This design was run with modified .lib files in place of the original ASAP7 PDK's. Gate delays, capacitances and power were changed (see the excerpt below), so these are not the results of the original ASAP7. The PDK's .lef, .gds and wire RC files are unchanged.

## src/rtl/nfc_cmd_pkg.sv

```systemverilog
// rtl/nfc_cmd_pkg.sv - shared opcodes, target IDs, status bits and sequencer state enum
package nfc_cmd_pkg;

  typedef enum logic [3:0] {
    IDLE, SELWAY, SETCOL, SETROW, WDATA, OPCMD, RDATA, POLL_CMD, POLL_RSP, DONE
  } seq_state_e;

  typedef enum logic [1:0] {
    OP_PROG       = 2'b00,
    OP_CACHE_PROG = 2'b01,
    OP_READ       = 2'b10,
    OP_ERASE      = 2'b11
  } req_op_e;

  localparam logic [5:0] OPC_SELWAY = 6'b100000;
  localparam logic [5:0] OPC_SETCOL = 6'b100010;
  localparam logic [5:0] OPC_SETROW = 6'b100100;
  localparam logic [5:0] OPC_PROG   = 6'b000011;
  localparam logic [5:0] OPC_READ   = 6'b000100;
  localparam logic [5:0] OPC_ERASE  = 6'b000110;
  localparam logic [5:0] OPC_STATUS = 6'b000111;

  localparam logic [4:0] TID_NONE   = 5'b00000;
  localparam logic [4:0] TID_CACHE  = 5'b00001;
  localparam logic [4:0] TID_STATUS = 5'b00100;
  localparam logic [4:0] TID_ARRAY  = 5'b00101;

  localparam logic [2:0] STS_FAIL = 3'd0;
  localparam logic [2:0] STS_ARDY = 3'd5;
  localparam logic [2:0] STS_RDY  = 3'd6;

  // Array ops wait on ARDY; cache program and read only need the cache ready.
  function automatic logic [2:0] exit_bit(input req_op_e op);
    return (op == OP_PROG || op == OP_ERASE) ? STS_ARDY : STS_RDY;
  endfunction

endpackage

```

## src/rtl/nfc_host_sequencer_if.sv

```systemverilog
// rtl/nfc_host_sequencer_if.sv - controller command payload bus
interface nfc_host_sequencer_if;
  logic [5:0]  opcode;
  logic [4:0]  target_id;
  logic [4:0]  source_id;
  logic [31:0] address;
  logic [15:0] length;

  modport master (output opcode, target_id, source_id, address, length);
  modport slave  (input  opcode, target_id, source_id, address, length);
endinterface

```

## src/rtl/nfc_cmd_encoder.sv

```systemverilog
// rtl/nfc_cmd_encoder.sv - maps sequencer state and latched request to a command payload
module nfc_cmd_encoder
  import nfc_cmd_pkg::*;
(
  input  seq_state_e            state_i,
  input  req_op_e               op_i,
  input  logic [7:0]            way_i,
  input  logic [15:0]           col_i,
  input  logic [23:0]           row_i,
  input  logic [15:0]           len_i,
  nfc_host_sequencer_if.master  cmd
);

  always_comb begin
    cmd.opcode    = '0;
    cmd.target_id = TID_NONE;
    cmd.source_id = '0;
    cmd.address   = '0;
    cmd.length    = '0;
    case (state_i)
      SELWAY: begin
        cmd.opcode  = OPC_SELWAY;
        cmd.address = {24'd0, way_i};
      end
      SETCOL: begin
        cmd.opcode  = OPC_SETCOL;
        cmd.address = {16'd0, col_i};
      end
      SETROW: begin
        cmd.opcode  = OPC_SETROW;
        cmd.address = {8'd0, row_i};
      end
      OPCMD: begin
        case (op_i)
          OP_READ: begin
            cmd.opcode    = OPC_READ;
            cmd.target_id = TID_ARRAY;
            cmd.length    = len_i;
          end
          OP_ERASE: begin
            cmd.opcode    = OPC_ERASE;
            cmd.target_id = TID_ARRAY;
          end
          default: begin
            cmd.opcode    = OPC_PROG;
            cmd.target_id = (op_i == OP_CACHE_PROG) ? TID_CACHE : TID_NONE;
            cmd.length    = len_i;
          end
        endcase
      end
      POLL_CMD: begin
        cmd.opcode    = OPC_STATUS;
        cmd.target_id = TID_STATUS;
        cmd.length    = 16'd1;
      end
      default: ;
    endcase
  end

endmodule

```

## src/rtl/nfc_host_sequencer.sv

```systemverilog
// rtl/nfc_host_sequencer.sv - host request to NAND controller command/data sequencer
module nfc_host_sequencer
  import nfc_cmd_pkg::*;
#(
  parameter int NumberOfWays = 2,
  parameter int PollLimit    = 1024
) (
  input  logic        iSystemClock,
  input  logic        iReset,
  input  logic        iReqValid,
  output logic        oReqReady,
  input  logic [1:0]  iReqOp,
  input  logic [7:0]  iReqWay,
  input  logic [15:0] iReqCol,
  input  logic [23:0] iReqRow,
  input  logic [15:0] iReqLength,
  input  logic [15:0] iHostWData,
  input  logic        iHostWValid,
  input  logic        iHostWLast,
  output logic        oHostWReady,
  output logic [15:0] oHostRData,
  output logic        oHostRValid,
  output logic        oHostRLast,
  input  logic        iHostRReady,
  output logic        oDoneValid,
  output logic [7:0]  oDoneStatus,
  output logic [1:0]  oDoneError,
  output logic [5:0]  oOpcode,
  output logic [4:0]  oTargetID,
  output logic [4:0]  oSourceID,
  output logic [31:0] oAddress,
  output logic [15:0] oLength,
  output logic        oCMDValid,
  input  logic        iCMDReady,
  output logic [15:0] oWriteData,
  output logic        oWriteLast,
  output logic        oWriteValid,
  output logic [1:0]  oWriteKeep,
  input  logic        iWriteReady,
  input  logic [15:0] iReadData,
  input  logic        iReadLast,
  input  logic        iReadValid,
  input  logic [1:0]  iReadKeep,
  output logic        oReadReady
);

  localparam int PW = $clog2(PollLimit + 1);

  seq_state_e     state_q, state_d;
  req_op_e        op_q, op_d;
  logic [7:0]     way_q, way_d;
  logic [15:0]    col_q, col_d;
  logic [23:0]    row_q, row_d;
  logic [15:0]    len_q, len_d;
  logic [15:0]    beat_q, beat_d;
  logic [PW-1:0]  poll_q, poll_d;
  logic [7:0]     status_q, status_d;
  logic [1:0]     err_q, err_d;
  logic           cmd_hs;
  logic [7:0]     rsp;
  logic           unused_inputs;

  nfc_host_sequencer_if cmd_bus ();

  nfc_cmd_encoder u_encoder (
    .state_i (state_q),
    .op_i    (op_q),
    .way_i   (way_q),
    .col_i   (col_q),
    .row_i   (row_q),
    .len_i   (len_q),
    .cmd     (cmd_bus)
  );

  assign oOpcode    = cmd_bus.opcode;
  assign oTargetID  = cmd_bus.target_id;
  assign oSourceID  = cmd_bus.source_id;
  assign oAddress   = cmd_bus.address;
  assign oLength    = cmd_bus.length;
  assign oCMDValid  = state_q inside {SELWAY, SETCOL, SETROW, OPCMD, POLL_CMD};
  assign cmd_hs     = oCMDValid && iCMDReady;
  assign oWriteData = iHostWData;
  assign oWriteKeep = 2'b11;
  assign oHostRData = iReadData;
  assign oDoneStatus = status_q;
  assign oDoneError  = err_q;
  assign rsp         = iReadData[7:0];
  // Host last is ignored: the beat counter alone decides the final write beat.
  assign unused_inputs = ^{iHostWLast, iReadKeep};

  always_comb begin
    state_d = state_q;
    op_d = op_q; way_d = way_q; col_d = col_q; row_d = row_q; len_d = len_q;
    beat_d = beat_q; poll_d = poll_q; status_d = status_q; err_d = err_q;
    oReqReady = 1'b0; oDoneValid = 1'b0; oReadReady = 1'b1;
    oWriteValid = 1'b0; oWriteLast = 1'b0; oHostWReady = 1'b0;
    oHostRValid = 1'b0; oHostRLast = 1'b0;
    case (state_q)
      IDLE: begin
        oReqReady = 1'b1;
        if (iReqValid) begin
          op_d = req_op_e'(iReqOp); way_d = iReqWay; col_d = iReqCol;
          row_d = iReqRow; len_d = iReqLength; beat_d = '0; poll_d = '0;
          if (32'(iReqWay) >= NumberOfWays) begin
            state_d = DONE; status_d = '0; err_d = 2'b10;
          end else begin
            state_d = SELWAY;
          end
        end
      end
      SELWAY: if (cmd_hs) state_d = (op_q == OP_ERASE) ? SETROW : SETCOL;
      SETCOL: if (cmd_hs) state_d = SETROW;
      SETROW: if (cmd_hs) state_d = (op_q inside {OP_PROG, OP_CACHE_PROG}) ? WDATA : OPCMD;
      WDATA: begin
        oWriteValid = iHostWValid;
        oHostWReady = iWriteReady;
        oWriteLast  = (beat_q == len_q - 16'd1);
        if (iHostWValid && iWriteReady) begin
          beat_d = beat_q + 16'd1;
          if (oWriteLast) state_d = OPCMD;
        end
      end
      OPCMD: if (cmd_hs) state_d = (op_q == OP_READ) ? RDATA : POLL_CMD;
      RDATA: begin
        oReadReady  = iHostRReady;
        oHostRValid = iReadValid;
        oHostRLast  = iReadLast;
        if (iReadValid && iHostRReady && iReadLast) state_d = POLL_CMD;
      end
      POLL_CMD: if (cmd_hs) state_d = POLL_RSP;
      POLL_RSP: begin
        if (iReadValid) begin
          status_d = rsp;
          if (rsp[exit_bit(op_q)]) begin
            state_d = DONE; err_d = {1'b0, rsp[STS_FAIL]};
          end else if (poll_q == PW'(PollLimit - 1)) begin
            state_d = DONE; err_d = 2'b10;
          end else begin
            poll_d = poll_q + PW'(1); state_d = POLL_CMD;
          end
        end
      end
      DONE: begin
        oDoneValid = 1'b1;
        state_d = IDLE;
      end
      default: state_d = IDLE;
    endcase
  end

  always_ff @(posedge iSystemClock or posedge iReset) begin
    if (iReset) begin
      state_q <= IDLE; op_q <= OP_PROG; way_q <= '0; col_q <= '0; row_q <= '0;
      len_q <= '0; beat_q <= '0; poll_q <= '0; status_q <= '0; err_q <= '0;
    end else begin
      state_q <= state_d; op_q <= op_d; way_q <= way_d; col_q <= col_d; row_q <= row_d;
      len_q <= len_d; beat_q <= beat_d; poll_q <= poll_d; status_q <= status_d; err_q <= err_d;
    end
  end

endmodule

```

## config.mk

```make
export PLATFORM = asap7
export DESIGN_NAME = nfc_host_sequencer
export DESIGN_NICKNAME = d
export VERILOG_FILES = /design/src/rtl/nfc_cmd_pkg.sv /design/src/rtl/nfc_host_sequencer_if.sv /design/src/rtl/nfc_cmd_encoder.sv /design/src/rtl/nfc_host_sequencer.sv
export SDC_FILE = /design/constraint.sdc
export NUM_CORES = 1
export LEC_CHECK = 0
export BUFFER_PORTS_ARGS = -buffer_cell BUFx2_ASAP7_75t_R
export CAP_MARGIN = 20
export CELL_PAD_IN_SITES_DETAIL_PLACEMENT = 2
export CELL_PAD_IN_SITES_GLOBAL_PLACEMENT = 2
export CORE_MARGIN = 1
export CORE_UTILIZATION = 31
export CORNER = TC
export DETAILED_ROUTE_END_ITERATION = 10
export GPL_TIMING_DRIVEN = 0
export PLACE_DENSITY_LB_ADDON = 0.1
export SKIP_LAST_GASP = 1
export SLEW_MARGIN = 10
export SYNTH_ARGS = -nofsm -noshare
export SYNTH_HDL_FRONTEND = slang
export SYNTH_SLANG_ARGS = --single-unit
export TC_NLDM_LIB_FILES = /design/modified/asap7sc7p5t_AO_RVT_TT_nldm_211120.lib /design/modified/asap7sc7p5t_INVBUF_RVT_TT_nldm_220122.lib /design/modified/asap7sc7p5t_OA_RVT_TT_nldm_211120.lib /design/modified/asap7sc7p5t_SIMPLE_RVT_TT_nldm_211120.lib /design/modified/asap7sc7p5t_SEQ_RVT_TT_nldm_220123.lib
export TNS_END_PERCENT = 100
```

## constraint.sdc

```tcl
# times in ps, capacitances in fF
create_clock -name iSystemClock -period 475 [get_ports iSystemClock]
set_input_delay 23.75 -clock iSystemClock [delete_from_list [all_inputs] [get_ports iSystemClock]]
set_output_delay 23.75 -clock iSystemClock [all_outputs]
set_load 10 [all_outputs]
```

## asap7_excerpts/config.mk

```make
# From asap7/config.mk (excerpt)
# A value set with ?= is a default, which the design's own settings replace.
export DONT_USE_CELLS          = *x1p*_ASAP7* *xp*_ASAP7*
export DONT_USE_CELLS          += SDF* ICG*
export MIN_ROUTING_LAYER       ?= M2
export MIN_CLK_ROUTING_LAYER   ?= M4
export MAX_ROUTING_LAYER       ?= M7
```

## asap7_excerpts/tech.lef

```lef
# From asap7/lef/asap7_tech_1x_201209.lef (excerpt)
LAYER M2
  TYPE ROUTING ;
  DIRECTION HORIZONTAL ;
  WIDTH 0.018 ;
  PITCH 0.045 0.036 ;
END M2
LAYER M3
  TYPE ROUTING ;
  DIRECTION VERTICAL ;
  PITCH 0.036 ;
  WIDTH 0.018 ;
END M3
LAYER M4
  TYPE ROUTING ;
  DIRECTION HORIZONTAL ;
  PITCH 0.048 ;
  WIDTH 0.024 ;
END M4
LAYER M5
  TYPE ROUTING ;
  DIRECTION VERTICAL ;
  PITCH 0.048 ;
  WIDTH 0.024 ;
END M5
LAYER M6
  TYPE ROUTING ;
  DIRECTION HORIZONTAL ;
  PITCH 0.064 ;
  WIDTH 0.032 ;
END M6
LAYER M7
  TYPE ROUTING ;
  DIRECTION VERTICAL ;
  PITCH 0.064 ;
  WIDTH 0.032 ;
  TYPE ROUTING ;
  DIRECTION VERTICAL ;
END M7
# From asap7/lef/asap7sc7p5t_28_R_1x_220121a.lef (excerpt)
SITE asap7sc7p5t
  CLASS CORE ;
  SIZE 0.054 BY 0.270 ;
END asap7sc7p5t
```

## asap7_excerpts/setRC.tcl

```tcl
# From asap7/setRC.tcl (excerpt)
# Resistance in kohm and capacitance in fF, per um of wire. Final timing uses extracted values instead.
set_layer_rc -layer M2 -resistance 4.62311E-02 -capacitance 1.84542E-01
set_layer_rc -layer M3 -resistance 3.63251E-02 -capacitance 1.53955E-01
set_layer_rc -layer M4 -resistance 2.03083E-02 -capacitance 1.89434E-01
set_layer_rc -layer M5 -resistance 1.93005E-02 -capacitance 1.71593E-01
set_layer_rc -layer M6 -resistance 1.18619E-02 -capacitance 1.76146E-01
set_layer_rc -layer M7 -resistance 1.25311E-02 -capacitance 1.47030E-01
set_wire_rc -signal -resistance 3.23151E-02 -capacitance 1.73323E-01
set_wire_rc -clock -resistance 5.13971E-02 -capacitance 1.44549E-01
```

## asap7_excerpts/modified/cells.lib

```liberty
/* modified .lib (not the original values) */
/* An excerpt, not the whole library; the values are the modified ones that the flow read. Cells:
   for some kinds of gate, the type with the most total area after synthesis (run 1). It also covers
   part of the worst setup path after layout (run 1). Delay tables are given for some arcs of that
   path, cut to the rows and columns near its slews and loads. Where several tables fit an arc's
   edges, the slowest sets its delay; tables that set no delay on this path are left out. Further
   tables are examples, with their first few index points only. All files have the units and
   conditions of the first. Other cells, attributes and tables are omitted. */
/* /design/modified/asap7sc7p5t_AO_RVT_TT_nldm_211120.lib (modified) */
library (asap7sc7p5t_AO_RVT_TT_nldm_211120) {
  delay_model : table_lookup;
  capacitive_load_unit (1,ff);
  leakage_power_unit : "1pW";
  time_unit : "1ps";
  voltage_unit : "1V";
  input_threshold_pct_fall : 50;
  input_threshold_pct_rise : 50;
  nom_voltage : 0.7;
  output_threshold_pct_fall : 50;
  output_threshold_pct_rise : 50;
  slew_lower_threshold_pct_fall : 10;
  slew_lower_threshold_pct_rise : 10;
  slew_upper_threshold_pct_fall : 90;
  slew_upper_threshold_pct_rise : 90;
  lu_table_template (delay_template_7x7_x1) {
    variable_1 : input_net_transition;
    variable_2 : total_output_net_capacitance;
  }
  cell (AOI21x1_ASAP7_75t_R) {
    area : 0.11664;
    leakage_power () {
      value : 59.6707;
    }
    pin (Y) {
      direction : output;
      function : "(!A1 * !B) + (!A2 * !B)";
      max_capacitance : 23.04;
      timing () {
        related_pin : "A1";
        timing_sense : negative_unate;
        timing_type : combinational;
        cell_rise (delay_template_7x7_x1) {
          index_1 ("5, 10, 20");
          index_2 ("0.36, 0.72");
          values ( \
            "5.42783, 6.44291", \
            "6.25634, 7.26178", \
            "7.49252, 8.70289" \
          );
        }
      }
    }
    pin (A1) {
      direction : input;
      capacitance : 1.5464;
    }
    pin (A2) {
      direction : input;
      capacitance : 1.33897;
    }
    pin (B) {
      direction : input;
      capacitance : 1.57677;
    }
  }
}
/* /design/modified/asap7sc7p5t_INVBUF_RVT_TT_nldm_220122.lib (modified) */
library (asap7sc7p5t_INVBUF_RVT_TT_nldm_211120) {
  lu_table_template (delay_template_7x7_x1) {
    variable_1 : input_net_transition;
    variable_2 : total_output_net_capacitance;
  }
  power_lut_template (power_template_7x7_x1) {
    variable_1 : input_transition_time;
    variable_2 : total_output_net_capacitance;
  }
  cell (BUFx2_ASAP7_75t_R) {
    area : 0.0729;
    leakage_power () {
      value : 76.3986;
    }
    pin (Y) {
      direction : output;
      function : "A";
      max_capacitance : 92.16;
      timing () {
        related_pin : "A";
        timing_sense : positive_unate;
        timing_type : combinational;
        cell_rise (delay_template_7x7_x1) {
          index_1 ("10, 20, 40");
          index_2 ("5.76, 11.52");
          values ( \
            "26.1104, 36.6973", \
            "29.0123, 39.5967", \
            "34.1531, 44.7827" \
          );
        }
      }
      internal_power () {
        related_pin : "A";
        rise_power (power_template_7x7_x1) {
          index_1 ("5, 10");
          index_2 ("1.44, 2.88");
          values ( \
            "0.128607, 0.134757", \
            "0.12591, 0.131549" \
          );
        }
      }
    }
    pin (A) {
      direction : input;
      capacitance : 0.683877;
    }
  }
  cell (INVx1_ASAP7_75t_R) {
    area : 0.04374;
    leakage_power () {
      value : 31.7185;
    }
    pin (Y) {
      direction : output;
      function : "!A";
      max_capacitance : 46.08;
      timing () {
        related_pin : "A";
        timing_sense : negative_unate;
        timing_type : combinational;
        cell_rise (delay_template_7x7_x1) {
          index_1 ("5, 10, 20, 40");
          index_2 ("5.76, 11.52");
          values ( \
            "30.7522, 56.6479", \
            "32.7613, 58.6433", \
            "37.0016, 62.7477", \
            "45.5566, 71.2648" \
          );
        }
      }
    }
    pin (A) {
      direction : input;
      capacitance : 0.650924;
    }
  }
}
/* /design/modified/asap7sc7p5t_OA_RVT_TT_nldm_211120.lib (modified) */
library (asap7sc7p5t_OA_RVT_TT_nldm_211120) {
  lu_table_template (delay_template_7x7_x1) {
    variable_1 : input_net_transition;
    variable_2 : total_output_net_capacitance;
  }
  power_lut_template (power_template_7x7_x1) {
    variable_1 : input_transition_time;
    variable_2 : total_output_net_capacitance;
  }
  cell (OA21x2_ASAP7_75t_R) {
    area : 0.10206;
    leakage_power () {
      value : 128.032;
    }
    pin (Y) {
      direction : output;
      function : "(A1 * B) + (A2 * B)";
      max_capacitance : 92.16;
      internal_power () {
        related_pin : "B";
        when : "(!A1 * A2)";
        rise_power (power_template_7x7_x1) {
          index_1 ("5, 10");
          index_2 ("1.44, 2.88");
          values ( \
            "0.0892486, 0.0935615", \
            "0.087346, 0.0915288" \
          );
        }
      }
    }
    pin (A1) {
      direction : input;
      capacitance : 0.776558;
    }
    pin (A2) {
      direction : input;
      capacitance : 0.818847;
    }
    pin (B) {
      direction : input;
      capacitance : 0.801716;
    }
  }
  cell (OAI21x1_ASAP7_75t_R) {
    area : 0.11664;
    pin (Y) {
      direction : output;
      function : "(!A1 * !A2) + (!B)";
      max_capacitance : 46.08;
      timing () {
        related_pin : "B";
        timing_sense : negative_unate;
        timing_type : combinational;
        when : "(!A1 * A2)";
        cell_fall (delay_template_7x7_x1) {
          index_1 ("10, 20");
          index_2 ("5.76, 11.52, 23.04");
          values ( \
            "19.5392, 32.6092, 58.7743", \
            "22.0525, 35.2678, 61.2522" \
          );
        }
      }
    }
    pin (A1) {
      direction : input;
      capacitance : 1.55736;
    }
    pin (A2) {
      direction : input;
      capacitance : 1.3335;
    }
    pin (B) {
      direction : input;
      capacitance : 1.75097;
    }
  }
}
/* /design/modified/asap7sc7p5t_SIMPLE_RVT_TT_nldm_211120.lib (modified) */
library (asap7sc7p5t_SIMPLE_RVT_TT_nldm_211120) {
  lu_table_template (delay_template_7x7_x1) {
    variable_1 : input_net_transition;
    variable_2 : total_output_net_capacitance;
  }
  cell (AND2x2_ASAP7_75t_R) {
    area : 0.08748;
    leakage_power () {
      value : 124.322;
    }
    pin (Y) {
      direction : output;
      function : "(A * B)";
      max_capacitance : 92.16;
      timing () {
        related_pin : "B";
        timing_sense : positive_unate;
        timing_type : combinational;
        cell_rise (delay_template_7x7_x1) {
          index_1 ("20, 40, 80");
          index_2 ("2.88, 5.76");
          values ( \
            "20.475, 25.1289", \
            "24.3104, 29.0179", \
            "29.3273, 34.0709" \
          );
        }
      }
    }
    pin (A) {
      direction : input;
      capacitance : 0.502659;
    }
    pin (B) {
      direction : input;
      capacitance : 0.547375;
    }
  }
  cell (NAND2x1_ASAP7_75t_R) {
    area : 0.08748;
    leakage_power () {
      value : 72.076;
    }
    pin (Y) {
      direction : output;
      function : "(!A) + (!B)";
      max_capacitance : 46.08;
      timing () {
        related_pin : "A";
        timing_sense : negative_unate;
        timing_type : combinational;
        cell_rise (delay_template_7x7_x1) {
          index_1 ("5, 10, 20");
          index_2 ("0.72, 1.44, 2.88");
          values ( \
            "10.7922, 13.875, 19.8877", \
            "12.5762, 15.7602, 21.7528", \
            "16.3807, 19.5047, 25.5716" \
          );
        }
      }
    }
    pin (A) {
      direction : input;
      capacitance : 1.38626;
    }
    pin (B) {
      direction : input;
      capacitance : 1.38646;
    }
  }
  cell (NOR2x1_ASAP7_75t_R) {
    area : 0.08748;
    leakage_power () {
      value : 68.9328;
    }
    pin (Y) {
      direction : output;
      function : "(!A * !B)";
      max_capacitance : 46.08;
      timing () {
        related_pin : "B";
        timing_sense : negative_unate;
        timing_type : combinational;
        cell_rise (delay_template_7x7_x1) {
          index_1 ("40, 80, 160");
          index_2 ("0.72, 1.44, 2.88");
          values ( \
            "17.0864, 22.2512, 30.3681", \
            "21.6913, 28.7302, 39.5679", \
            "27.5402, 36.9308, 51.6795" \
          );
        }
      }
    }
    pin (A) {
      direction : input;
      capacitance : 1.07146;
    }
    pin (B) {
      direction : input;
      capacitance : 1.08838;
    }
  }
  cell (OR3x1_ASAP7_75t_R) {
    area : 0.08748;
    leakage_power () {
      value : 86.9321;
    }
    pin (Y) {
      direction : output;
      function : "(A) + (B) + (C)";
      max_capacitance : 46.08;
      timing () {
        related_pin : "A";
        timing_sense : positive_unate;
        timing_type : combinational;
        cell_rise (delay_template_7x7_x1) {
          index_1 ("5, 10, 20");
          index_2 ("0.72, 1.44");
          values ( \
            "12.2403, 15.0558", \
            "13.782, 16.5921", \
            "16.427, 19.2439" \
          );
        }
      }
    }
    pin (A) {
      direction : input;
      capacitance : 0.851773;
    }
    pin (B) {
      direction : input;
      capacitance : 0.796409;
    }
    pin (C) {
      direction : input;
      capacitance : 0.796821;
    }
  }
  cell (TIEHIx1_ASAP7_75t_R) {
    area : 0.04374;
    leakage_power () {
      value : 0.42088;
    }
    pin (H) {
      direction : output;
      function : "1";
    }
  }
  cell (XNOR2x2_ASAP7_75t_R) {
    area : 0.16038;
    leakage_power () {
      value : 139.557;
    }
    pin (Y) {
      direction : output;
      function : "(A * B) + (!A * !B)";
      max_capacitance : 92.16;
      timing () {
        related_pin : "A";
        timing_sense : positive_unate;
        timing_type : combinational;
        when : "B";
        cell_rise (delay_template_7x7_x1) {
          index_1 ("5, 10");
          index_2 ("1.44, 2.88, 5.76");
          values ( \
            "17.6518, 20.6308, 25.7467", \
            "18.5825, 21.5612, 26.6781" \
          );
        }
      }
    }
    pin (A) {
      direction : input;
      capacitance : 1.3909;
    }
    pin (B) {
      direction : input;
      capacitance : 1.3447;
    }
  }
}
/* /design/modified/asap7sc7p5t_SEQ_RVT_TT_nldm_220123.lib (modified) */
library (asap7sc7p5t_SEQ_RVT_TT_nldm_220123) {
  lu_table_template (delay_template_7x7) {
    variable_1 : input_net_transition;
    variable_2 : total_output_net_capacitance;
  }
  power_lut_template (passive_power_template_7x1) {
    variable_1 : input_transition_time;
  }
  cell (DFFASRHQNx1_ASAP7_75t_R) {
    area : 0.37908;
    leakage_power () {
      value : 144.278;
    }
    pin (QN) {
      direction : output;
      function : "IQN";
      max_capacitance : 46.08;
      timing () {
        related_pin : "CLK";
        timing_sense : non_unate;
        timing_type : rising_edge;
        cell_fall (delay_template_7x7) {
          index_1 ("10, 20, 40, 80");
          index_2 ("1.44, 2.88");
          values ( \
            "47.2877, 54.4669", \
            "49.9414, 57.1219", \
            "54.4167, 61.5994", \
            "60.9091, 68.0938" \
          );
        }
      }
    }
    pin (CLK) {
      direction : input;
      capacitance : 0.666575;
      internal_power () {
        when : "(!D * !RESETN * !SETN * !QN)";
        rise_power (passive_power_template_7x1) {
          index_1 ("5, 10, 20");
          values ( \
            "0.18691, 0.184876, 0.18146" \
          );
        }
      }
    }
    pin (D) {
      direction : input;
      capacitance : 0.808818;
    }
    pin (RESETN) {
      direction : input;
      capacitance : 1.0653;
    }
    pin (SETN) {
      direction : input;
      capacitance : 1.55441;
    }
    ff (IQN,IQNN) {
      clear : "!SETN";
      clocked_on : "CLK";
      next_state : "!D";
      preset : "!RESETN";
    }
  }
}
```

(results with the modified .lib)
=== Use of the excerpt's cells after synthesis (run 1) ===
{| class="wikitable"
|+ Instances and area
! library cell !! number !! area (um2)
|-
| DFFASRHQNx1 || 107 || 40.562
|-
| OA21x2 || 85 || 8.675
|-
| BUFx2 || 92 || 6.707
|-
| NAND2x1 || 76 || 6.648
|-
| AND2x2 || 34 || 2.974
|-
| AOI21x1 || 22 || 2.566
|-
| NOR2x1 || 28 || 2.449
|-
| OAI21x1 || 20 || 2.333
|-
| XNOR2x2 || 13 || 2.085
|-
| INVx1 || 41 || 1.793
|-
| OR3x1 || 18 || 1.575
|-
| TIEHIx1 || 1 || 0.044
|-
| other types (29) || 158 || 18.167
|-
| all cells || 695 || 96.578
|}

=== Worst setup path after layout (run 1), arc by arc ===
Extracted parasitics: loads include the wires, and delays are computed at the effective capacitance, not at the whole load.

* Path kind: register -> output
* Clock arrival at the launching flip-flop: 67.7 ps

{| class="wikitable"
|+ Arc by arc
! library cell !! timing arc !! edge in and out !! wire delay to the input (ps) !! input transition (ps) !! fanout !! load (fF) !! cell delay (ps)
|-
| DFFASRHQNx1 || CLK->QN || rise->fall || 0.0 || 35.6 || 1 || 1.57 || 54.1
|-
| BUFx6f || A->Y || fall->fall || 0.1 || 22.8 || 10 || 9.69 || 24.3
|-
| INVx1 || A->Y || fall->rise || 0.5 || 15.8 || 7 || 6.93 || 39.7
|-
| AND3x1 || B->Y || rise->rise || 0.9 || 75.4 || 3 || 3.59 || 35.9
|-
| AND2x2 || B->Y || rise->rise || 0.3 || 29.0 || 3 || 3.65 || 23.4
|-
| OAI21x1 || B->Y || rise->fall || 0.2 || 16.4 || 7 || 9.51 || 28.0
|-
| BUFx2 || A->Y || fall->fall || 3.7 || 57.2 || 10 || 14.73 || 50.5
|-
| NOR2x1 || B->Y || fall->rise || 6.5 || 58.1 || 1 || 1.42 || 24.9
|-
| BUFx2 || A->Y || rise->rise || 0.3 || 30.7 || 1 || 10.28 || 39.3
|}

* Arrival: 401.7 ps
* Data required time: 451.2 ps
* Path slack: 49.5 ps

(results with the modified .lib)
==> results of run 1 <==
-- critical path, delay by kind of cell, from the launching register on --
| family | cells | cell delay (ps) |
|---|---|---|
| flops | 1 | 54 |
| buf+inv | 4 | 154 |
| simple gates | 3 | 84 |
| compound gates | 1 | 28 |
-- layout make-up --
type,instances,area share
Inverter,42,0.0142
Clock buffer,15,0.0119
Tie cell,127,0.0408
Tap cell,130,0.0278
Multi-Input combinational cell,446,0.343
Clock inverter,1,0.000321
Timing Repair Buffer,384,0.211
Sequential cell,107,0.298
Buffer,98,0.0539
-- path summary, 6_finish.rpt --
check / cells after the start / slack (ps) / end / start
worst max-delay path: 8 / 50 / oLength[7] / state_q[2]
max in group asynchronous: 6 / 355 / col_q[3] / iReset
min in group asynchronous: 5 / 16 / len_q[10] / iReset
worst min register to register: 1 / 44 / oDoneStatus[1] / oDoneStatus[1]
worst min-delay path: 4 / 4 / row_q[23] / iReqRow[23]
worst max register to register: 10 / 128 / beat_q[14] / state_q[1]
-- registers in the layout, summed over array words and instances (netlist names) --
signal / flops
poll_q: 11
op_q: 2
state_q: 4
len_q: 16
way_q: 8
oDoneError: 2
row_q: 24
col_q: 16
beat_q: 16
oDoneStatus: 8
-- report_power, final --
group	switching, mW	internal (mW)
logic	0.758	0.310
registers	0.135	0.280
clock network	0.116	0.0429
total	1.01	0.633
-- routing by layer --
layer,GRT usage,up-vias,part of all wire
M1,-,3211,-
M2,0.214,4786,0.41
M3,0.191,383,0.49
M4,0.0316,104,0.070
M5,0.0234,0,0.031
M6,0,0,0
M7,0,-,0
-- Yosys cell counts, types with 6 or more instances --
cell,number,share of area
BUFx2,92,0.069
NOR2x1,28,0.025
OAI21x1,20,0.024
AOI21x1,22,0.027
OR4x1,6,0.0063
OAI22x1,18,0.027
OR2x2,14,0.013
AND2x2,34,0.031
OA21x2,85,0.090
XOR2x2,10,0.017
DFFASRHQNx1,107,0.42
XNOR2x2,13,0.022
NAND2x1,76,0.069
AND3x1,21,0.019
INVx1,41,0.019
AND4x1,14,0.015
OR3x1,18,0.016
AO21x1,27,0.024
-- logic make-up after synthesis --
logic type,Yosys count,share of synthesized area
other,2,0.000906
DFF,107,0.420
AOI/OAI and AO/OA,191,0.222
and+or+nand+nor,232,0.223
xor gates and xnor gates,23,0.0382
buffers and inverters,140,0.0954
-- through the flow --
step	instances	cell area, um2	hold WS, ps	util
2_1_floorplan	820	102	20.3	-
3_3_place_gp	1129	119	45.3	0.385
3_5_place_dp	1131	120	45.8	0.388
4_1_cts	1331	135	0.0463	0.437
5_1_grt	1350	136	0.0298	0.441
6_report	1350	136	4.16	0.441
==> summary.txt, run 1 <==
Setup path
  – Ordered list of cells on the worst path: BUFx6f > INVx1 > AND3x1 > AND2x2 > OAI21x1 > BUFx2 > NOR2x1 > BUFx2
  – Most used cell along the critical path: BUFx2
  – Critical path data arrival time: 402 ps
  – Crit Path Category: flop to output port
  – Sort of element at the start of the critical path: flop
  – Delay contributed by the slowest stage of the critical path: 54 ps
  – Slowest library cell on the worst path: DFFASRHQNx1
  – Data required, critical path: 451 ps
  – Kind of end point of the critical path: output port
  – Largest driver fanout on the critical path: 10

Clock network
  – CTS tree: done
  – Sinks on the clock net: 107
  – Clock-pin slew of the registers on the worst-case setup and hold paths: 36 ps
  – Root cell of the clock tree: BUFx4
  – Worst skew pair latency: 70 ps
  – Buffers from clock root to sink, at most: 2
  – Post-CTS resize count: 0
  – Total clock buffers created by CTS: 9
  – Number of setup buffers added after CTS: 0
  – Max H-tree Level: 3
  – Number of hold buffers added after cts: 184

Routing
  – Routed length on M4: 210 um
  – M3 Wirelength: 1.46 mm
  – Total wire length after detailed routing: 3.02 mm
  – Remaining design rule violation count: 0
  – Routed length per instance: 2.23 um
  – DRC violation total after the first TritonRoute iteration: 101
  – Overall via count from detail_route: 8484
  – Antenna violation net count after detailed routing: 0
  – M2 wire length: 1.25 mm
  – Number of detailed-routing iterations run before antenna repair: 3
  – Avg Vias per Cell: 6.28

Timing
  – Crit path time final: 425 ps
  – Total count of hold-check failures in the final report: 0
  – PnR worst setup slack: 49.5 ps
  – Final TNS setup: 0 ps
  – Final setup skew: 6.95 ps
  – Worst slew margin relative to its limit: 0.600
  – Worst Tran Pin Value: 128 ps
  – Share of the clock period used by the worst path: 0.896
  – Max-slew violation total from the final report: 0
  – Setup repair after global routing missed its margin: false
  – Finish-stage setup viols: 0
  – Achievable clock frequency: 2.35 GHz

Die
  – Core Footprint: 309 um2
  – Die outline width: 19.7 um
  – Die area: 386 um2
  – Number of primary I/O pins: 227
  – Initial core utilization: 0.313
  – Die height: 19.7 um
  – Standard-cell row count: 65

Finish
  – Synth-to-Final Area Change: 41.1%
  – Final net count: 1325
  – Footprint of the multi-input gates: 46.7 um2
  – Diode insertion count for antenna repair: 0
  – Total of fill cells in the finished design: 2177
  – Fraction of final layout cells with drive strength greater than 1: 0.549
  – Most frequent cells in the layout: BUFx2 (474), TIEHIx1 (109), DFFASRHQNx1 (107)
  – Leading cell type in the layout, fill and taps excluded: BUFx2
  – Sequential cell area: 40.6 um2

Place
  – Gp weighted congestion: 0.540
  – Number of buffers inserted by port buffering: 179
  – Dpl ws: 126 ps
  – Estimated wirelength of the detail-placed design: 2.08 mm

Yosys
  – Total of flip-flops plus latches after synthesis: 107
  – Fraction of registers with async set or reset after synthesis: 1.00
  – Register area share after synthesis: 0.420
  – Mapped cell area: 96.6 um2
  – Count of yosys warnings during synthesis: 1
  – Post-synthesis cell type count: 41
  – Mean instance size in the synthesized netlist: 0.139 um2
  – Cells after Synth: 695
  – Dominant synthesized flop cell: DFFASRHQNx1

Power
  – Overall power: 1.64 mW
  – Largest voltage drop on the vdd net: 2430 uV
  – Power density over the cells: 12000 nW/um2
  – Static leakage: 64.6 nW

Global routing
  – Number of global-route vias before repair: 8400
  – Wire length of the first global-routing pass: 4.58 mm
  – Pin count of the biggest net entering global routing: 44
  – Overflow after GRT: 0
  – Combined global-route utilization of all metal layers: 0.0944

Run
  – Number of max-cap violations: 0

Hold path
  – Worst hold path type: input port to flop

Status
  – Run status: completed
No activity file was read; power rests on OpenSTA's default activity.
==> run 2: changes to the inputs <==
- GPL_TIMING_DRIVEN: 0 -> not set
(results with the modified .lib)
==> summary.txt, run 2 (synthesis results as in run 1) <==
Status
  – Run status: completed (unchanged)

Routing
  – Total wire length after detailed routing: 2.75 mm (was 3.02 mm)
  – Routed length per instance: 2.23 um (about the same)
  – DRC violation total after the first TritonRoute iteration: 124 (was 101)
  – Number of detailed-routing iterations run before antenna repair: 3 (unchanged)
  – Remaining design rule violation count: 0 (unchanged)
  – Antenna violation net count after detailed routing: 0 (unchanged)
  – Overall via count from detail_route: 7859 (was 8484)
  – Avg Vias per Cell: 6.37 (was 6.28)

Power
  – Switching share of total power: 0.616 (was 0.614)
  – Power dissipated by switching net loads: 0.987 mW (was 1.01 mW)
  – Int Power: 0.616 mW (was 0.633 mW)
  – Reg power frac: 0.273 (was 0.253)
  – Power density over the cells: 12600 nW/um2 (was 12000 nW/um2)
  – Static leakage: 58.6 nW (was 64.6 nW)
  – Portion of total power attributed to the clock network: 0.099 (was 0.097)
  – Part of the power in combinational logic: 0.628 (was 0.651)
  – Largest voltage drop on the vdd net: 2460 uV (was 2430 uV)

Finish
  – Largest register FFs: 24 (unchanged)
  – Final cell utilization of the core: 0.413 (was 0.441)
  – Final net count: 1208 (was 1325)
  – Register with the most flip-flops: row_q (unchanged)
  – Most frequent cells in the layout: BUFx2 (355), TIEHIx1 (109), DFFASRHQNx1 (107) (was BUFx2 (474), TIEHIx1 (109), DFFASRHQNx1 (107))
  – Synth-to-Final Area Change: 32.2% (was 41.1%)
  – Leading cell type in the layout, fill and taps excluded: BUFx2 (unchanged)
  – Diode insertion count for antenna repair: 0 (unchanged)
  – Fraction of final layout cells with drive strength greater than 1: 0.502 (was 0.549)

Setup path
  – R2R Path Start: state_q[3] (was state_q[1])
  – Ordered list of cells on the worst path: BUFx3 > INVx1 > AND3x1 > AND2x2 > OAI21x1 > NOR2x1 > BUFx2 (was BUFx6f > INVx1 > AND3x1 > AND2x2 > OAI21x1 > BUFx2 > NOR2x1 > BUFx2)
  – Cell count of the worst reg-to-reg path: 9 (was 10)
  – Largest delay share family, worst path: buffers and inverters (unchanged)
  – Slowest library cell on the worst path: DFFASRHQNx1 (unchanged)
  – CP startpoint: state_q[0] (was state_q[2])
  – Crit Path Category: flop to output port (unchanged)
  – Register-to-register path setup slack: 59 ps (was 128 ps)
  – Sum of buffers and inverters on the critical path: 3 (was 4)
  – Data required, critical path: 451 ps (about the same)
  – Sort of element at the start of the critical path: flop (unchanged)
  – Kind of end point of the critical path: output port (unchanged)
  – Critical R2R Capture: row_q[4] (was beat_q[14])
  – Delay contributed by the slowest stage of the critical path: 63 ps (was 54 ps)
  – Critical path data arrival time: 415 ps (was 402 ps)
  – Largest driver fanout on the critical path: 17 (was 10)
  – WP depth: 7 (was 8)

Run
  – Number of max-cap violations: 0 (unchanged)

Timing
  – Max-slew violation total from the final report: 0 (unchanged)
  – Finish-stage setup viols: 0 (unchanged)
  – Crit path time final: 439 ps (was 425 ps)
  – Setup repair after global routing missed its margin: false (unchanged)
  – Worst slew margin relative to its limit: 0.234 (was 0.600)
  – Final TNS setup: 0 ps (unchanged)
  – Final setup skew: 5.65 ps (was 6.95 ps)
  – Worst Tran Pin Value: 245 ps (was 128 ps)
  – Total count of hold-check failures in the final report: 0 (unchanged)
  – Share of the clock period used by the worst path: 0.925 (was 0.896)
  – Achievable clock frequency: 2.28 GHz (was 2.35 GHz)

Die
  – Die outline width: 19.7 um (unchanged)
  – Core Footprint: 309 um2 (unchanged)
  – Number of primary I/O pins: 227 (unchanged)
  – Initial core utilization: 0.313 (unchanged)
  – Die area: 386 um2 (unchanged)
  – Standard-cell row count: 65 (unchanged)
  – Die height: 19.7 um (unchanged)

Hold path
  – Destination of the worst hold path: col_q[13] (was row_q[23])
  – Depth of the worst hold-timing path: 4 (unchanged)
  – Worst hold path type: input port to flop (unchanged)
  – Min-delay src: iReqCol[13] (was iReqRow[23])

Clock network
  – Max H-tree Level: 3 (unchanged)
  – Sinks on the clock net: 107 (unchanged)
  – Number of setup buffers added after CTS: 0 (unchanged)
  – Post-CTS resize count: 0 (unchanged)
  – Root cell of the clock tree: BUFx4 (unchanged)
  – Clock-pin slew of the registers on the worst-case setup and hold paths: 37 ps (was 36 ps)
  – Worst skew pair latency: 68 ps (was 70 ps)
  – Total clock buffers created by CTS: 9 (unchanged)
  – Buffers from clock root to sink, at most: 2 (unchanged)
  – CTS tree: done (unchanged)

Place
  – Number of buffers inserted by port buffering: 155 (was 179)
  – Gp weighted congestion: 0.539 (was 0.540)
  – Estimated wirelength of the detail-placed design: 1.83 mm (was 2.08 mm)

Global routing
  – Combined global-route utilization of all metal layers: 0.0866 (was 0.0944)
  – Pin count of the biggest net entering global routing: 89 (was 44)
  – Overflow after GRT: 0 (unchanged)
  – Number of global-route vias before repair: 8075 (was 8400)
  – Wire length of the first global-routing pass: 4.26 mm (was 4.58 mm)
-- run 2: power groups by stage --
| stage | sequential, mW | clock, mW | combinational (mW) |
|---|---|---|---|
| floorplan | 0.405 | 0 | 0.849 |
| global placement | 0.441 | 0 | 0.936 |
| detailed placement | 0.445 | 0 | 0.944 |
| CTS | 0.439 | 0.161 | 1.01 |
| global route | 0.448 | 0.168 | 1.05 |
| finish | 0.438 | 0.158 | 1.01 |
-- run 2: tightest hold or removal path, cell delays in order --
cell	delay, ps
BUFx2	14
BUFx2	16
BUFx2	16
OA21x2	18
-- run 2: worst max-delay path by stage --
stage | endpoint | slack, ps
2_1_floorplan | beat_q[14] | 154
3_3_place_gp | beat_q[15] | 109
3_5_place_dp | beat_q[15] | 104
4_1_cts | oLength[11] | 33
5_1_grt | oLength[2] | 14
6_report | oLength[12] | 36
-- run 2: routing by layer --
metal	routed length, um	vias up	track usage
M1	-	2977	-
M2	1050	4397	0.179
M3	1410	348	0.189
M4	186	135	0.0296
M5	94	2	0.0215
M6	0	0	0.000164
M7	0	-	0
-- run 2: through the flow --
stage	worst slack (ps)	hold slack, ps	cells	power [mW]	area [um2]
after global routing	14.0	-1.15	1233	1.67	128
after detailed placement	104	45.1	1017	1.39	111
after CTS	32.8	0.133	1223	1.61	127
after floorplan	154	20.3	820	1.25	102
final	35.8	3.06	1233	1.60	128
after global placement	109	44.7	1017	1.38	111
-- run 2: area by class of cell --
cell class	count	area, um2
Timing Repair Buffer	365	27.3
Fill cell	2045	181
Clock buffer	13	1.39
Tap cell	130	3.79
Clock inverter	3	0.481
Multi-Input combinational cell	446	46.7
Sequential cell	107	40.6
Tie cell	127	5.55
Inverter	42	1.92
-- run 2: timing repair --
action,CTS,global route
hold endpoints to repair,114,10
hold buffers,190,10
setup endpoints to repair,0,0
==> run 3: changes to the inputs <==
- CORE_UTILIZATION: 31 -> 30
- SYNTH_HIERARCHICAL: not set -> 1
- SYNTH_MINIMUM_KEEP_SIZE: not set -> 0
(results with the modified .lib)
==> summary.txt, run 3 <==
Power
  – Power density over the cells: 12500 nW/um2 (was 12600 nW/um2)
  – Largest voltage drop on the vdd net: 2660 uV (was 2460 uV)
  – Static leakage: 58.4 nW (was 58.6 nW)
  – Overall power: 1.64 mW (was 1.60 mW)

Timing
  – Finish-stage setup viols: 0 (unchanged)
  – Achievable clock frequency: 2.32 GHz (was 2.28 GHz)
  – Final TNS setup: 0 ps (unchanged)
  – Worst Tran Pin Value: 230 ps (was 245 ps)
  – Final setup skew: 6.67 ps (was 5.65 ps)
  – Setup repair after global routing missed its margin: false (unchanged)
  – Share of the clock period used by the worst path: 0.909 (was 0.925)
  – Worst slew margin relative to its limit: 0.281 (was 0.234)
  – Max-slew violation total from the final report: 0 (unchanged)
  – Total count of hold-check failures in the final report: 0 (unchanged)
  – Crit path time final: 432 ps (was 439 ps)

Hold path
  – Depth of the worst hold-timing path: 4 (unchanged)
  – Min-delay src: iReqWay[3] (was iReqCol[13])
  – Destination of the worst hold path: way_q[3] (was col_q[13])
  – Worst hold path type: input port to flop (unchanged)

Yosys
  – Mapped cell area: 97.6 um2 (was 96.6 um2)
  – Total of flip-flops plus latches after synthesis: 107 (unchanged)
  – Count of yosys warnings during synthesis: 33 (was 1)
  – Post-synthesis cell type count: 39 (was 41)
  – Fraction of registers with async set or reset after synthesis: 1.00 (unchanged)
  – Top cells by area, synth: DFFASRHQNx1 (42%), AO21x1 (9.6%), OA21x2 (8.1%) (was DFFASRHQNx1 (42%), OA21x2 (9.0%), BUFx2 (6.9%))
  – Mean instance size in the synthesized netlist: 0.132 um2 (was 0.139 um2)
  – Register area share after synthesis: 0.416 (was 0.420)
  – Largest area contributor in the netlist: DFFASRHQNx1 (unchanged)
  – Dominant synthesized flop cell: DFFASRHQNx1 (unchanged)
  – Leading cell types by count after synthesis: AO21x1 (107), DFFASRHQNx1 (107), INVx1 (99) (was DFFASRHQNx1 (107), BUFx2 (92), OA21x2 (85))
  – Cells after Synth: 741 (was 695)
  – Synth top area share: 0.416 (was 0.420)

Global routing
  – Number of global-route vias before repair: 8434 (was 8075)
  – Pin count of the biggest net entering global routing: 57 (was 89)
  – Wire length of the first global-routing pass: 4.40 mm (was 4.26 mm)
  – Overflow after GRT: 0 (unchanged)
  – Combined global-route utilization of all metal layers: 0.0861 (was 0.0866)

Finish
  – Final cell utilization of the core: 0.409 (was 0.413)
  – Diode insertion count for antenna repair: 0 (unchanged)
  – Sequential cell area: 40.6 um2 (unchanged)
  – Leading cell type in the layout, fill and taps excluded: BUFx2 (unchanged)
  – Synth-to-Final Area Change: 34.1% (was 32.2%)
  – Fraction of final layout cells with drive strength greater than 1: 0.501 (was 0.502)
  – Final net count: 1285 (was 1208)
  – Footprint of the multi-input gates: 45.3 um2 (was 46.7 um2)
  – Most frequent cells in the layout: BUFx2 (379), TIEHIx1 (109), AO21x1 (107), DFFASRHQNx1 (107), INVx1 (98) (was BUFx2 (355), TIEHIx1 (109), DFFASRHQNx1 (107))
  – Largest register FFs: 24 (unchanged)
  – Register with the most flip-flops: row_q (unchanged)
  – Post-route standard cell area excluding fillers: 131 um2 (was 128 um2)
  – Total of fill cells in the finished design: 2146 (was 2045)

Clock network
  – CTS tree: done (unchanged)
  – Clock-pin slew of the registers on the worst-case setup and hold paths: 38 ps (was 37 ps)
  – Post-CTS resize count: 0 (unchanged)
  – Number of setup buffers added after CTS: 0 (unchanged)
  – Sinks on the clock net: 107 (unchanged)
  – Max H-tree Level: 3 (unchanged)
  – Total clock buffers created by CTS: 9 (unchanged)
  – Buffers from clock root to sink, at most: 2 (unchanged)
  – Root cell of the clock tree: BUFx4 (unchanged)
  – Number of hold buffers added after cts: 219 (was 190)
  – Worst skew pair latency: 72 ps (was 68 ps)

Status
  – Run status: completed (unchanged)

Routing
  – Avg Vias per Cell: 6.32 (was 6.37)
  – M2 wire length: 1.13 mm (was 1.05 mm)
  – Routed length per instance: 2.15 um (was 2.23 um)
  – Antenna violation net count after detailed routing: 0 (unchanged)
  – Number of detailed-routing iterations run before antenna repair: 4 (was 3)
  – DRC violation total after the first TritonRoute iteration: 181 (was 124)
  – Total wire length after detailed routing: 2.82 mm (was 2.75 mm)
  – Overall via count from detail_route: 8296 (was 7859)
  – Remaining design rule violation count: 0 (unchanged)
  – Routed length on M4: 171 um (was 186 um)
  – M3 Wirelength: 1.39 mm (was 1.41 mm)
  – Top sig layer: M6

Setup path
  – Critical path data arrival time: 408 ps (was 415 ps)
  – Register-to-register path setup slack: 101 ps (was 59 ps)
  – Cell count of the worst reg-to-reg path: 7 (was 9)
  – Crit Path Category: flop to output port (unchanged)
  – Kind of end point of the critical path: output port (unchanged)
  – Sort of element at the start of the critical path: flop (unchanged)
  – Critical R2R Capture: beat_q[8] (was row_q[4])
  – Data required, critical path: 451 ps (about the same)
  – R2R Path Start: state_q[2] (was state_q[3])
  – Largest driver fanout on the critical path: 56 (was 17)

Place
  – Post-place instance area: 112 um2 (was 111 um2)
  – Estimated wirelength of the detail-placed design: 1.86 mm (was 1.83 mm)
  – Gp weighted congestion: 0.534 (was 0.539)
  – Number of buffers inserted by port buffering: 155 (unchanged)

Die
  – Die area: 402 um2 (was 386 um2)
  – Standard-cell row count: 66 (was 65)
  – Initial core utilization: 0.305 (was 0.313)
  – Die outline width: 20.0 um (was 19.7 um)
  – Die height: 20.0 um (was 19.7 um)
  – Number of primary I/O pins: 227 (unchanged)
  – Core Footprint: 320 um2 (was 309 um2)

Run
  – Number of max-cap violations: 0 (unchanged)
[run 3: cell families (layout without fill, tap and decap cells)]
kind of cell / Yosys count / in the layout / synth area share
buffers and inverters: 195 / 509 / 0.120
and+or+nand+nor: 168 / 168 / 0.170
xor gates and xnor gates: 27 / 27 / 0.0444
AOI/OAI and AO/OA: 242 / 242 / 0.250
other: 2 / 127 / 0.000896
DFF: 107 / 107 / 0.416
[run 3: worst max path at each step]
stage	end	slack (ps)	cells after the start	startpoint
6_report	oReqReady	43	3	state_q[0]
5_1_grt	oAddress[9]	29	5	state_q[0]
4_1_cts	oAddress[11]	50	5	state_q[0]
3_5_place_dp	beat_q[8]	108	7	state_q[2]
3_3_place_gp	beat_q[8]	108	7	state_q[2]
2_1_floorplan	beat_q[8]	156	9	state_q[1]
[run 3: area by class of cell]
type | instances | area share
clock buffer | 11 | 0.00880
multi-input combinational | 437 | 0.346
timing repair buffer | 390 | 0.219
sequential | 107 | 0.310
inverter | 103 | 0.0355
tap | 132 | 0.0294
clock inverter | 5 | 0.00913
tie | 127 | 0.0424
[run 3: metal layers]
layer | up-vias | global-route usage
M3 | 327 | 0.179
M7 | - | 0
M6 | 0 | 0.000937
M2 | 4619 | 0.186
M4 | 150 | 0.0298
M1 | 3188 | -
M5 | 12 | 0.0245
[run 3: metrics by stage]
step | worst slack, ps | hold slack [ps] | instances
2_1_floorplan | 156 | 29.7 | 866
3_3_place_gp | 108 | 44.3 | 1072
3_5_place_dp | 108 | 44.3 | 1072
4_1_cts | 50.4 | -31.6 | 1307
5_1_grt | 28.6 | 0.0149 | 1312
6_report | 43.2 | 5.28 | 1312
[run 3: worst max-delay path, cell delays in order, from the launching register on]
cell         delay, ps
DFFASRHQNx1         91
AND4x1              58
BUFx3               70
BUFx2               63
[run 3: report_power, final]
part | internal [mW] | switching [mW]
Sequential | 0.288 | 0.104
Clock | 0.0365 | 0.131
Combinational | 0.370 | 0.705
